==> src/rtl/traffic_light_monitor_if.sv <==
// Lamp-bus monitor interface: observed lamp pattern, tick strobe and error clear
// toward the monitor, and decoded phase, timing and error status back out.
interface traffic_light_monitor_if;
    logic       Tick;
    logic [4:0] LED;
    logic       Err_Clr;
    logic [2:0] Phase;
    logic [5:0] Dwell;
    logic       Seq_Err;
    logic       Time_Err;
    logic [1:0] Err_Code;
    logic       Cycle_Done;
    logic [7:0] Cycle_Cnt;

    modport master (
        output Tick, LED, Err_Clr,
        input  Phase, Dwell, Seq_Err, Time_Err, Err_Code, Cycle_Done, Cycle_Cnt
    );

    modport slave (
        input  Tick, LED, Err_Clr,
        output Phase, Dwell, Seq_Err, Time_Err, Err_Code, Cycle_Done, Cycle_Cnt
    );
endinterface

==> src/rtl/traffic_light_monitor.sv <==
// Receive-side checker for the traffic-light lamp bus: decodes the phase, times
// each phase in ticks, flags sequence/timing errors and counts completed cycles.
module traffic_light_monitor #(
    parameter int unsigned MIN_GO     = 3,
    parameter int unsigned MIN_YELLOW = 2,
    parameter int unsigned MAX_YELLOW = 3,
    parameter int unsigned MAX_RED    = 20
) (
    input  logic                    CLK_50MHz,
    input  logic                    Res,
    traffic_light_monitor_if.slave  bus
);

    localparam int unsigned DWELL_W = 6;
    localparam int unsigned CNT_W   = 8;
    localparam int unsigned CODE_W  = 2;
    localparam logic [DWELL_W-1:0] DWELL_SAT = '1;

    localparam logic [CODE_W-1:0] CODE_NONE  = CODE_W'(0);
    localparam logic [CODE_W-1:0] CODE_SEQ   = CODE_W'(1);
    localparam logic [CODE_W-1:0] CODE_SHORT = CODE_W'(2);
    localparam logic [CODE_W-1:0] CODE_LONG  = CODE_W'(3);

    typedef enum logic [2:0] {
        DARK      = 3'd0,
        GREEN     = 3'd1,
        ARROW     = 3'd2,
        YELLOW    = 3'd3,
        RED       = 3'd4,
        RED_ARROW = 3'd5,
        ILLEGAL   = 3'd7
    } phase_t;

    phase_t               phase_q, phase_d;
    logic [DWELL_W-1:0]   dwell_q, dwell_d;
    logic                 seq_err_q, seq_err_d;
    logic                 time_err_q, time_err_d;
    logic [CODE_W-1:0]    err_code_q, err_code_d;
    logic                 cycle_done_q, cycle_done_d;
    logic [CNT_W-1:0]     cycle_cnt_q, cycle_cnt_d;

    phase_t               led_phase;
    logic                 changed;
    logic                 legal_move;
    logic                 seq_ev;
    logic                 short_ev;
    logic                 long_ev;
    logic [CODE_W-1:0]    code_base;

    // Exact-match decode of the lamp pattern
    always_comb begin
        case (bus.LED)
            5'b00000: led_phase = DARK;
            5'b00011: led_phase = GREEN;
            5'b00100: led_phase = ARROW;
            5'b01000: led_phase = YELLOW;
            5'b10000: led_phase = RED;
            5'b10100: led_phase = RED_ARROW;
            default:  led_phase = ILLEGAL;
        endcase
    end

    // Phase register plus all monitor state
    always_ff @(posedge CLK_50MHz) begin
        if (Res) begin
            phase_q      <= DARK;
            dwell_q      <= '0;
            seq_err_q    <= 1'b0;
            time_err_q   <= 1'b0;
            err_code_q   <= CODE_NONE;
            cycle_done_q <= 1'b0;
            cycle_cnt_q  <= '0;
        end else begin
            phase_q      <= phase_d;
            dwell_q      <= dwell_d;
            seq_err_q    <= seq_err_d;
            time_err_q   <= time_err_d;
            err_code_q   <= err_code_d;
            cycle_done_q <= cycle_done_d;
            cycle_cnt_q  <= cycle_cnt_d;
        end
    end

    // Next phase, transition legality, dwell timing and error bookkeeping
    always_comb begin
        phase_d      = led_phase;
        dwell_d      = dwell_q;
        seq_err_d    = seq_err_q;
        time_err_d   = time_err_q;
        err_code_d   = err_code_q;
        cycle_done_d = 1'b0;
        cycle_cnt_d  = cycle_cnt_q;
        changed      = (led_phase != phase_q);
        legal_move   = 1'b0;
        seq_ev       = 1'b0;
        short_ev     = 1'b0;
        long_ev      = 1'b0;
        code_base    = err_code_q;

        if (led_phase == DARK) begin
            legal_move = 1'b1;
        end else if (led_phase != ILLEGAL) begin
            case (phase_q)
                DARK:         legal_move = 1'b1;
                RED:          legal_move = (led_phase == GREEN) || (led_phase == ARROW);
                GREEN, ARROW: legal_move = (led_phase == YELLOW);
                YELLOW:       legal_move = (led_phase == RED) || (led_phase == RED_ARROW);
                RED_ARROW:    legal_move = (led_phase == RED);
                default:      legal_move = 1'b0;
            endcase
        end

        seq_ev = changed && !legal_move;

        if (changed) begin
            if (((phase_q == GREEN) || (phase_q == ARROW)) && (dwell_q < DWELL_W'(MIN_GO)))
                short_ev = 1'b1;
            if ((phase_q == YELLOW) && (dwell_q < DWELL_W'(MIN_YELLOW)))
                short_ev = 1'b1;
            if ((phase_q == YELLOW) && (dwell_q > DWELL_W'(MAX_YELLOW)))
                long_ev = 1'b1;
        end else if ((phase_q == RED) && bus.Tick && (dwell_q == DWELL_W'(MAX_RED))) begin
            // Dwell only passes MAX_RED once per RED visit, so this fires once
            long_ev = 1'b1;
        end

        // A fresh error in the clearing clock still lands
        if (bus.Err_Clr) begin
            seq_err_d  = 1'b0;
            time_err_d = 1'b0;
            code_base  = CODE_NONE;
        end
        err_code_d = code_base;
        if (seq_ev)
            seq_err_d = 1'b1;
        if (short_ev || long_ev)
            time_err_d = 1'b1;
        if (code_base == CODE_NONE) begin
            if (seq_ev)
                err_code_d = CODE_SEQ;
            else if (short_ev)
                err_code_d = CODE_SHORT;
            else if (long_ev)
                err_code_d = CODE_LONG;
        end

        if (changed)
            dwell_d = '0;
        else if (bus.Tick && (dwell_q != DWELL_SAT))
            dwell_d = dwell_q + DWELL_W'(1);

        cycle_done_d = changed && (phase_q == RED) &&
                       ((led_phase == GREEN) || (led_phase == ARROW));
        cycle_cnt_d  = cycle_cnt_q + CNT_W'(cycle_done_d);
    end

    assign bus.Phase      = phase_q;
    assign bus.Dwell      = dwell_q;
    assign bus.Seq_Err    = seq_err_q;
    assign bus.Time_Err   = time_err_q;
    assign bus.Err_Code   = err_code_q;
    assign bus.Cycle_Done = cycle_done_q;
    assign bus.Cycle_Cnt  = cycle_cnt_q;

endmodule

==> src/flat_wrapper.sv <==
// flat-port wrapper written by rule: the top's interface ports become plain ports
module traffic_light_monitor_flat 
#(
    parameter int unsigned MIN_GO     = 3,
    parameter int unsigned MIN_YELLOW = 2,
    parameter int unsigned MAX_YELLOW = 3,
    parameter int unsigned MAX_RED    = 20
)
  (CLK_50MHz, Res, bus_Tick, bus_LED, bus_Err_Clr, bus_Phase, bus_Dwell, bus_Seq_Err, bus_Time_Err, bus_Err_Code, bus_Cycle_Done, bus_Cycle_Cnt);
  traffic_light_monitor_if bus_i ();
  input  logic CLK_50MHz;
  input  logic Res;
  input wire logic [$bits(bus_i.Tick)-1:0] bus_Tick;
  input wire logic [$bits(bus_i.LED)-1:0] bus_LED;
  input wire logic [$bits(bus_i.Err_Clr)-1:0] bus_Err_Clr;
  output wire logic [$bits(bus_i.Phase)-1:0] bus_Phase;
  output wire logic [$bits(bus_i.Dwell)-1:0] bus_Dwell;
  output wire logic [$bits(bus_i.Seq_Err)-1:0] bus_Seq_Err;
  output wire logic [$bits(bus_i.Time_Err)-1:0] bus_Time_Err;
  output wire logic [$bits(bus_i.Err_Code)-1:0] bus_Err_Code;
  output wire logic [$bits(bus_i.Cycle_Done)-1:0] bus_Cycle_Done;
  output wire logic [$bits(bus_i.Cycle_Cnt)-1:0] bus_Cycle_Cnt;
  assign bus_i.Tick = bus_Tick;
  assign bus_i.LED = bus_LED;
  assign bus_i.Err_Clr = bus_Err_Clr;
  assign bus_Phase = bus_i.Phase;
  assign bus_Dwell = bus_i.Dwell;
  assign bus_Seq_Err = bus_i.Seq_Err;
  assign bus_Time_Err = bus_i.Time_Err;
  assign bus_Err_Code = bus_i.Err_Code;
  assign bus_Cycle_Done = bus_i.Cycle_Done;
  assign bus_Cycle_Cnt = bus_i.Cycle_Cnt;
  traffic_light_monitor #(.MIN_GO(MIN_GO), .MIN_YELLOW(MIN_YELLOW), .MAX_YELLOW(MAX_YELLOW), .MAX_RED(MAX_RED)) u_core (.CLK_50MHz(CLK_50MHz), .Res(Res), .bus(bus_i));
endmodule
==> config.mk <==
export PLATFORM = ihp-sg13g2
export DESIGN_NAME = traffic_light_monitor_flat
export DESIGN_NICKNAME = d
export VERILOG_FILES = /design/src/rtl/traffic_light_monitor_if.sv /design/src/rtl/traffic_light_monitor.sv /design/src/flat_wrapper.sv
export SDC_FILE = /design/constraint.sdc
export NUM_CORES = 1
export LEC_CHECK = 0
export BUFFER_PORTS_ARGS = -buffer_cell sg13g2_buf_2
export CAP_MARGIN = 15
export CORE_UTILIZATION = 59
export DETAILED_ROUTE_END_ITERATION = 8
export PLACE_DENSITY_LB_ADDON = 0.3
export SETUP_SLACK_MARGIN = 0.1
export SLEW_MARGIN = 10
export SYNTH_ARGS = -nofsm -noshare
export SYNTH_HDL_FRONTEND = slang
export SYNTH_SLANG_ARGS = --single-unit
==> constraint.sdc <==
create_clock -name CLK_50MHz -period 1.78 [get_ports CLK_50MHz]
set_input_delay 0.089 -clock CLK_50MHz [delete_from_list [all_inputs] [get_ports CLK_50MHz]]
set_output_delay 0.089 -clock CLK_50MHz [all_outputs]
set_load 0.005 [all_outputs]
# After elaboration in Yosys (flattened, before gate mapping)
# Index checks and enable logic that the tools add are counted.
[op_classes]
add_sub_neg = 2
order_cmp = 3
n_eq_ne = 19
muxes = 18
n_reduce_logical = 22
[op_table]
columns = ["op", "count"]
rows = [
  ["$pmux W3 S6", 1],
  ["$eq A3 B2 Y1 const B", 4],
  ["$eq A3 B3 Y1 const B", 4],
  ["$lt A6 B2 Y1 const B", 2],
  ["$mux W1", 11],
  ["$eq A5 B5 Y1 const B", 2],
  ["$mux W2", 5],
  ["$logic_and A1 B1 Y1", 9],
  ["$add A8 B1 Y8", 1],
  ["$add A6 B1 Y6 const B", 1],
  ["$eq A3 B1 Y1 const B", 2],
  ["$eq A6 B5 Y1 const B", 1],
  ["$gt A6 B2 Y1 const B", 1],
  ["$logic_not A3 Y1", 2],
  ["$ne A6 B6 Y1 const B", 1],
  ["$eq A5 B2 Y1 const B", 1],
  ["$eq A5 B3 Y1 const B", 1],
  ["$eq A5 B4 Y1 const B", 1],
  ["$logic_not A5 Y1", 1],
  ["$pmux W1 S5", 1],
  ["$logic_or A1 B1 Y1", 4],
  ["$reduce_bool A2 Y1", 2],
  ["$reduce_or A2 Y1", 2],
  ["$ne A3 B3 Y1", 1],
  ["other kinds (3)", 3],
]
[word_totals]
regBits = 22
wordCells = 71

# Depth between registers and ports, before layout
# Gate-level depths: netlist (run 1).
[depth]
depth_word = 11
ltp_mapped = 8
ltp_nobuf = 6

# Least setup slack after synthesis (run 1)
# OpenSTA, ideal clock, no wires.
[synth_path]
path_kind = "register to register"
startpoint = "register u_core.phase_q[1] (netlist: u_core.bus.Phase[1])"
endpoint = "register u_core.cycle_cnt_q[7] (netlist: u_core.bus.Cycle_Cnt[7])"
setup_ns = 0.122
arrival_time_ns = 0.974
t_required_ns = 1.658
slack_ns = 0.684
stages_incl_launch_ff = 7
path_cell_list = "dfrbpq_1 -> nor2_1 -> nand2_1 -> nor4_2 -> nand4_1 -> xor2_1 -> nor2_1"
[synth_between]
elab_chain_cells = 4
word_cells_on_any_way = 5
cone_classes = "add/sub: 1; eq/ne: 2; reduce/logical: 2"
[synth_rtl]
columns = ["item", "line", "source"]
rows = [
  ["start: declaration", "traffic_light_monitor.sv:34", "phase_t phase_q, phase_d;"],
  ["start signal: assignment", "traffic_light_monitor.sv:74", "phase_q <= phase_d;"],
  ["$ne A3 B3 Y1 / $eq A3 B3 Y1 (equally long branches)", "traffic_light_monitor.sv:93, traffic_light_monitor.sv:152", ""],
  ["$logic_and A1 B1 Y1 * (2 in a row)", "traffic_light_monitor.sv:152", "cycle_done_d = changed && (phase_q == RED) &&"],
  ["$add A8 B1 Y8 *", "traffic_light_monitor.sv:154", "cycle_cnt_d = cycle_cnt_q + CNT_W'(cycle_done_d);"],
  ["end signal: assignment", "traffic_light_monitor.sv:80", "cycle_cnt_q <= cycle_cnt_d;"],
  ["end: declaration", "traffic_light_monitor.sv:40", "logic [CNT_W-1:0] cycle_cnt_q, cycle_cnt_d;"],
]
# Mark *: on every way between the ends. The rest lies on a longest branch, timed or not.
# A chain may end at the register's enable or synchronous reset.

# Worst setup path after layout (run 1)
# Same ends and word-level chain as after synthesis.

==> results of run 1 <==
## worst max-delay path by stage
stage                                    from                 endpoint  slack (ns)  depth (start not counted)
after floorplan           u_core.bus.Phase[1]  u_core.bus.Cycle_Cnt[7]        0.68                          6
after global placement             bus_LED[4]      u_core.bus.Dwell[4]        0.50                          8
after detailed placement           bus_LED[4]      u_core.bus.Dwell[4]        0.47                          8
after CTS                 u_core.bus.Phase[1]  u_core.bus.Cycle_Cnt[7]        0.48                          6
after global routing      u_core.bus.Phase[1]  u_core.bus.Cycle_Cnt[7]        0.34                          6
final                     u_core.bus.Phase[1]  u_core.bus.Cycle_Cnt[7]        0.47                          6
## cells by family after synthesis
kind of cell	after synthesis	synth area share [%]
XOR/XNOR	15	9.00
multiplexers	1	0.750
AO/OA/AOI/OAI	24	11.1
flip-flops	22	44.6
buffers and inverters	14	4.80
other	1	0.300
AND/OR/NAND/NOR	79	29.5
## cell usage after synthesis
cell type / number
nor4_2: 1
buf_8: 1
xor2_1: 5
nor2b_1: 3
nand3b_1: 1
or2_1: 3
nand3_1: 5
a21o_1: 3
tiehi: 1
nor3_2: 1
inv_1: 9
or3_1: 3
and4_1: 2
mux2_1: 1
nor3_1: 8
o21ai_1: 5
nand2b_1: 1
or3_2: 1
xnor2_1: 10
dfrbpq_1: 22
nand2_1: 14
nor4_1: 2
buf_1: 2
nand4_1: 4
buf_4: 2
a22oi_1: 1
nor2_1: 25
and2_1: 4
nand2b_2: 1
a21oi_1: 8
a221oi_1: 7
## layout make-up
class | count | area share (%)
clock buffers | 5 | 1.59
inverters | 9 | 1.71
flip-flops and latches | 22 | 37.7
repair buffers | 34 | 10.5
tie cells | 22 | 5.58
multi-input cells | 119 | 42.5
clock inverters | 2 | 0.380
## through the flow
step	instances	hold slack [ns]	power, uW	util [%]	worst slack [ns]
global route	213	0.0387	963	74.7	0.344
CTS	213	0.0453	933	74.7	0.476
global placement	206	0.249	771	73.2	0.504
finish	213	0.0514	930	74.7	0.467
detailed placement	206	0.252	774	73.2	0.467
floorplan	177	0.204	747	-	0.684
## metal layers
| metal | up-vias | part of all wire, % | GRT usage (%) |
|---|---|---|---|
| Metal1 | 646 | - | - |
| Metal2 | 491 | 58 | 19.0 |
| Metal3 | 48 | 38 | 9.01 |
| Metal4 | 0 | 4.3 | 0.102 |
| Metal5 | - | 0 | 0 |
## registers in the layout, summed over array words and instances, names as in the netlist
signal / cells
u_core.bus.Cycle_Cnt: 8
u_core.bus.Cycle_Done: 1
u_core.bus.Dwell: 6
u_core.bus.Err_Code: 2
u_core.bus.Phase: 3
u_core.bus.Seq_Err: 1
u_core.bus.Time_Err: 1
## where the power goes
part           switching, uW  internal [uW]
sequential              6.75            673
combinational           49.2           34.1
clock                    108           59.7
total                    164            766
==> out/metrics.csv, run 1 <==
metric,value,unit
area of the core,0.00383,sq mm
DR WL Metal3,1610,um
root buffer cell,buf_2,
"Seq/Total Area, Yosys",44.6,%
CP Cell Sequence,"nor2_1, nand2_1, nor4_2, nand4_1, xor2_1, nor2_1",
Worst-Skew Late Latency,0.21,ns
WL per Instance,19.8,um
Final HPWL DP,3430,um
Rel. slew slack,89.7,%
global-route wire length before repair,7190,um
critical path arrival,1.38,ns
R2R cell count,6,
Crit Reg-Reg Endpoint,u_core.bus.Cycle_Cnt[7],
Horiz. Die Dim,99.0,um
cts hold-fix bufs,0,
tap cells,0,
maximum VDD drop,1.32,mV
vias in the first global route,1233,
RePlAce Congestion,0.471,
cell family with most CP delay,simple AND/OR/NAND/NOR gates,
synth warn,1,
antenna diode count,0,
synthesized flop and latch total,22,
crit-path max cell delay,0.26,ns
number of iterations in the first detailed-routing pass,4,
Worst Setup Start Kind,register,
slowest CP cell,dfrbpq_1,
Multi-input gate area,0.00122,sq mm
LEAKAGE,0.0730,uW
Initial Utilization,63.1,%
via count,1185,
crit path kind,reg -> reg,
GRT Total Usage,6.70,%
# resized after CTS,0,
Power Density,325,mW/mm^2
CTS sink count,22,
setup bufs post-CTS,0,
H-tree Lvls,2,
"commonest non-fill, non-tap cell in the layout",buf_2,
Detail Route Antenna Nets,0,
final clock skew,0.0185,ns
area share of the largest cell type after synthesis,44.6,%
CP max FO,7,
Worst-Margin Slew,0.258,ns
Min-Delay Path Class,in -> reg,
number of CTS-inserted buffers,5,
Post-layout nets,222,
routed wire length,4220,um
total grt overflow,0,
initial drt markers,135,
largest net degree at the start of global routing,9,
Std-Cell Rows,16,
"Top cell by count, worst path",nor2_1,
RSZ-0062 raised after global routing,no,
"Buf+Inv Stages, Crit Path",0,
top-level port count,31,
Hold Fails Final Rpt,0,
R2R Setup Slk,0.47,ns
Longest Clk Path Bufs,2,
wl on Metal2,2430,um
"Slew Viols, Final",0,
Hold Path Stages,2,
run status,"complete, no violations",
Die Area,0.00981,sq mm
"Distinct cells, synth",31,
Die Ht,99.0,um
share of cells above drive strength 1,18.3,%
most area-consuming cells after synthesis,"dfrbpq_1 45%, nor2_1 7.5%, xnor2_1 6.0%, a221oi_1 4.2%, nand2_1 4.2%",
Area Overhead vs Synth,18.3,%
max-fanout violation count,0,
"commonest cells after routing, fill and taps aside","35 x buf_2, 25 x nor2_1, 22 x dfrbpq_1, 22 x tiehi, 14 x nand2_1",
CP endpoint kind,register,
worst hold start,Res,
area of all placed cells without fillers,0.00286,sq mm
clk slew on worst S/H paths,0.08,ns
Metal4 wire len,180,um
area of the mapped netlist,0.00242,sq mm
Yosys top cell by area,dfrbpq_1,
Setup TNS,0,ns
Critical Path RT,1.85,ns
Cells after Synth,156,
Syn Area/Cell,15.5,sq um
Period minus WS final,1.31,ns
Maximum Capacitance Violations,0,
Worst Hold Path EP,u_core.bus.Cycle_Cnt[5],
Fillers,187,
Placed Area,0.00281,sq mm
sequential cell area,0.00108,sq mm
period utilization,73.8,%
r2r startpoint,u_core.bus.Phase[1],
Port-buffer cells,30,
max frequency,0.762,GHz
initial antenna violation count,0,
Final setup violation count,0,
DRC,0,
CTS tree,built,
vias per cell,5.56,
Note: power is estimated with default switching activity, not from simulation.
==> run 2: changes to the inputs <==
--- a/config.mk
+++ b/config.mk
@@ -7,7 +7,7 @@
 export LEC_CHECK = 0
 export BUFFER_PORTS_ARGS = -buffer_cell sg13g2_buf_2
 export CAP_MARGIN = 15
-export CORE_UTILIZATION = 59
+export CORE_UTILIZATION = 49
 export DETAILED_ROUTE_END_ITERATION = 8
 export PLACE_DENSITY_LB_ADDON = 0.3
 export SETUP_SLACK_MARGIN = 0.1
==> constraint.sdc (replaced) <==
create_clock -name CLK_50MHz -period 1.2 [get_ports CLK_50MHz]
set_input_delay 0.06 -clock CLK_50MHz [delete_from_list [all_inputs] [get_ports CLK_50MHz]]
set_output_delay 0.06 -clock CLK_50MHz [all_outputs]
set_load 0.005 [all_outputs]
==> out/metrics.csv, run 2 (synthesis gave the netlist of run 1 again) <==
metric,value,unit,change
run status,"complete, no violations",,
switching part of the total,17.4,%,-0.23 points
clk slew on worst S/H paths,0.05,ns,-0.03 ns
largest net degree at the start of global routing,9,,unchanged
Critical Path RT,1.26,ns,-0.59 ns
Port-buffer cells,30,,unchanged
R2R Setup Slk,0.07,ns,-0.40 ns
Detail Route Antenna Nets,0,,unchanged
DRC,0,,unchanged
antenna diode count,0,,unchanged
Final Hold Slack,0.0453,ns,-0.00615 ns
Horiz. Die Dim,105,um,+6.3%
"commonest non-fill, non-tap cell in the layout",buf_2,,
CTS sink count,22,,unchanged
cts hold-fix bufs,0,,unchanged
share of cells above drive strength 1,26.4,%,+8.1 points
Initial Utilization,51.1,%,-12 points
period utilization,94.5,%,+21 points
CTS tree,built,,
H-tree Lvls,2,,unchanged
number of iterations in the first detailed-routing pass,4,,unchanged
Metal4 wire len,328,um,+82%
max-fanout violation count,0,,unchanged
Area Overhead vs Synth,27.6,%,
utilization after layout,65.2,%,-9.5 points
Die Ht,105,um,+6.3%
Post-layout nets,240,,+8.1%
LEAKAGE,0.118,uW,+62%
Final HPWL DP,3780,um,+10%
vias in the first global route,1295,,+5.0%
number of CTS-inserted buffers,5,,unchanged
Std-Cell Rows,18,,+2
net load switching power,259,uW,+58%
Maximum Capacitance Violations,0,,unchanged
Longest Clk Path Bufs,2,,unchanged
max FFs per register,8,,unchanged
Power Internal,1230,uW,+61%
max frequency,0.882,GHz,+16%
crit path kind,reg -> reg,,
Worst-Margin Slew,0.219,ns,-0.0397 ns
Period minus WS final,1.13,ns,-0.179 ns
area of the core,0.00474,sq mm,+24%
DR WL Metal3,1860,um,+15%
"commonest cells after routing, fill and taps aside","37 x buf_2, 24 x nor2_1, 22 x tiehi",,
Hold Path Stages,2,,unchanged
global-route wire length before repair,7940,um,+11%
tap cells,0,,unchanged
vias per cell,5.89,,+5.8%
via count,1360,,+15%
CP max FO,4,,-3
wl on Metal2,2870,um,+18%
WL per Instance,21.9,um,+10%
Worst Setup Start Kind,register,,
Rel. slew slack,91.3,%,+1.6 points
Seq pwr share,68.3,%,-4.7 points
worst hold start,Res,,
pre-CTS setup slack,-0.00994,ns,-0.477 ns
Hold Fails Final Rpt,0,,unchanged
GRT Total Usage,6.40,%,-0.29 points
total grt overflow,0,,unchanged
RSZ-0062 raised after global routing,yes,,
initial drt markers,161,,+19%
Final setup violation count,0,,unchanged
R2R cell count,7,,+1
final clock skew,0.00725,ns,-0.0112 ns
Worst-Skew Late Latency,0.19,ns,-0.02 ns
top-level port count,31,,unchanged
initial antenna violation count,0,,unchanged
CP endpoint kind,register,,
clock power share,21.8,%,+3.8 points
critical path arrival,1.20,ns,-0.18 ns
maximum VDD drop,3.15,mV,+140%
Setup crit start,u_core.bus.Phase[0],,
Power Density,483,mW/mm^2,+48%
Comb power frac,9.8,%,+0.8 points
Die Area,0.0111,sq mm,+13%
root buffer cell,buf_4,,
r2r startpoint,u_core.bus.Phase[0],,
RePlAce Congestion,0.474,,+0.53%
routed wire length,5050,um,+20%
"Slew Viols, Final",0,,unchanged
Min-Delay Path Class,in -> reg,,
final worst slack,0.0658,ns,-0.401 ns
run 2: critical path, cell delays in order (launching register included):
cell and delay (ns):
dfrbpq_2 0.21, buf_2 0.10, o21ai_1 0.10, buf_1 0.10, a221oi_1 0.22, buf_1 0.13
nor3_1 0.04, nor3_1 0.10
run 2: timing repair:
item                                    CTS  global route
hold endpoints to repair                  0             0
gates resized for setup                  10            12
pin swaps                                 5            18
setup buffers                             2             7
endpoints found under the setup margin   11            16
run 2: metrics by stage:
step / power, uW / cells / setup TNS [ns] / instance area [sq um]
after detailed placement: 1150 / 215 / -0.00994 / 2870
after global routing: 1550 / 231 / -0.0781 / 3090
after floorplan: 1110 / 177 / 0 / 2570
after global placement: 1150 / 215 / 0 / 2870
after CTS: 1480 / 224 / 0 / 3000
final: 1490 / 231 / 0 / 3090
run 2: layer usage:
layer	up-vias	share of wire [%]	track usage, %
Metal2	605	57	18.0
Metal3	70	37	8.68
Metal1	685	-	-
Metal5	-	0	0
Metal4	0	6.5	0.133
run 2: power by group through the flow:
stage	combinational, uW	sequential [uW]	clock [uW]
floorplan	82.4	1030	0
global placement	127	1020	0
detailed placement	129	1030	0
CTS	132	1010	335
global route	163	1020	368
finish	147	1020	325
run 2: final timing paths:
path                                 end
setup / recovery  u_core.bus.Err_Code[1]
hold / removal       u_core.bus.Phase[1]
setup reg to reg  u_core.bus.Err_Code[1]
hold reg to reg       u_core.bus.Seq_Err
run 2: cell type report:
| class | instances | area (sq um) |
|---|---|---|
| Clock inverter | 2 | 10.9 |
| Fill cell | 245 | 1650 |
| Clock buffer | 5 | 72.6 |
| Tie cell | 22 | 160 |
| Multi-Input combinational cell | 119 | 1240 |
| Inverter | 9 | 49.0 |
| Timing Repair Buffer | 52 | 461 |
| Sequential cell | 22 | 1090 |
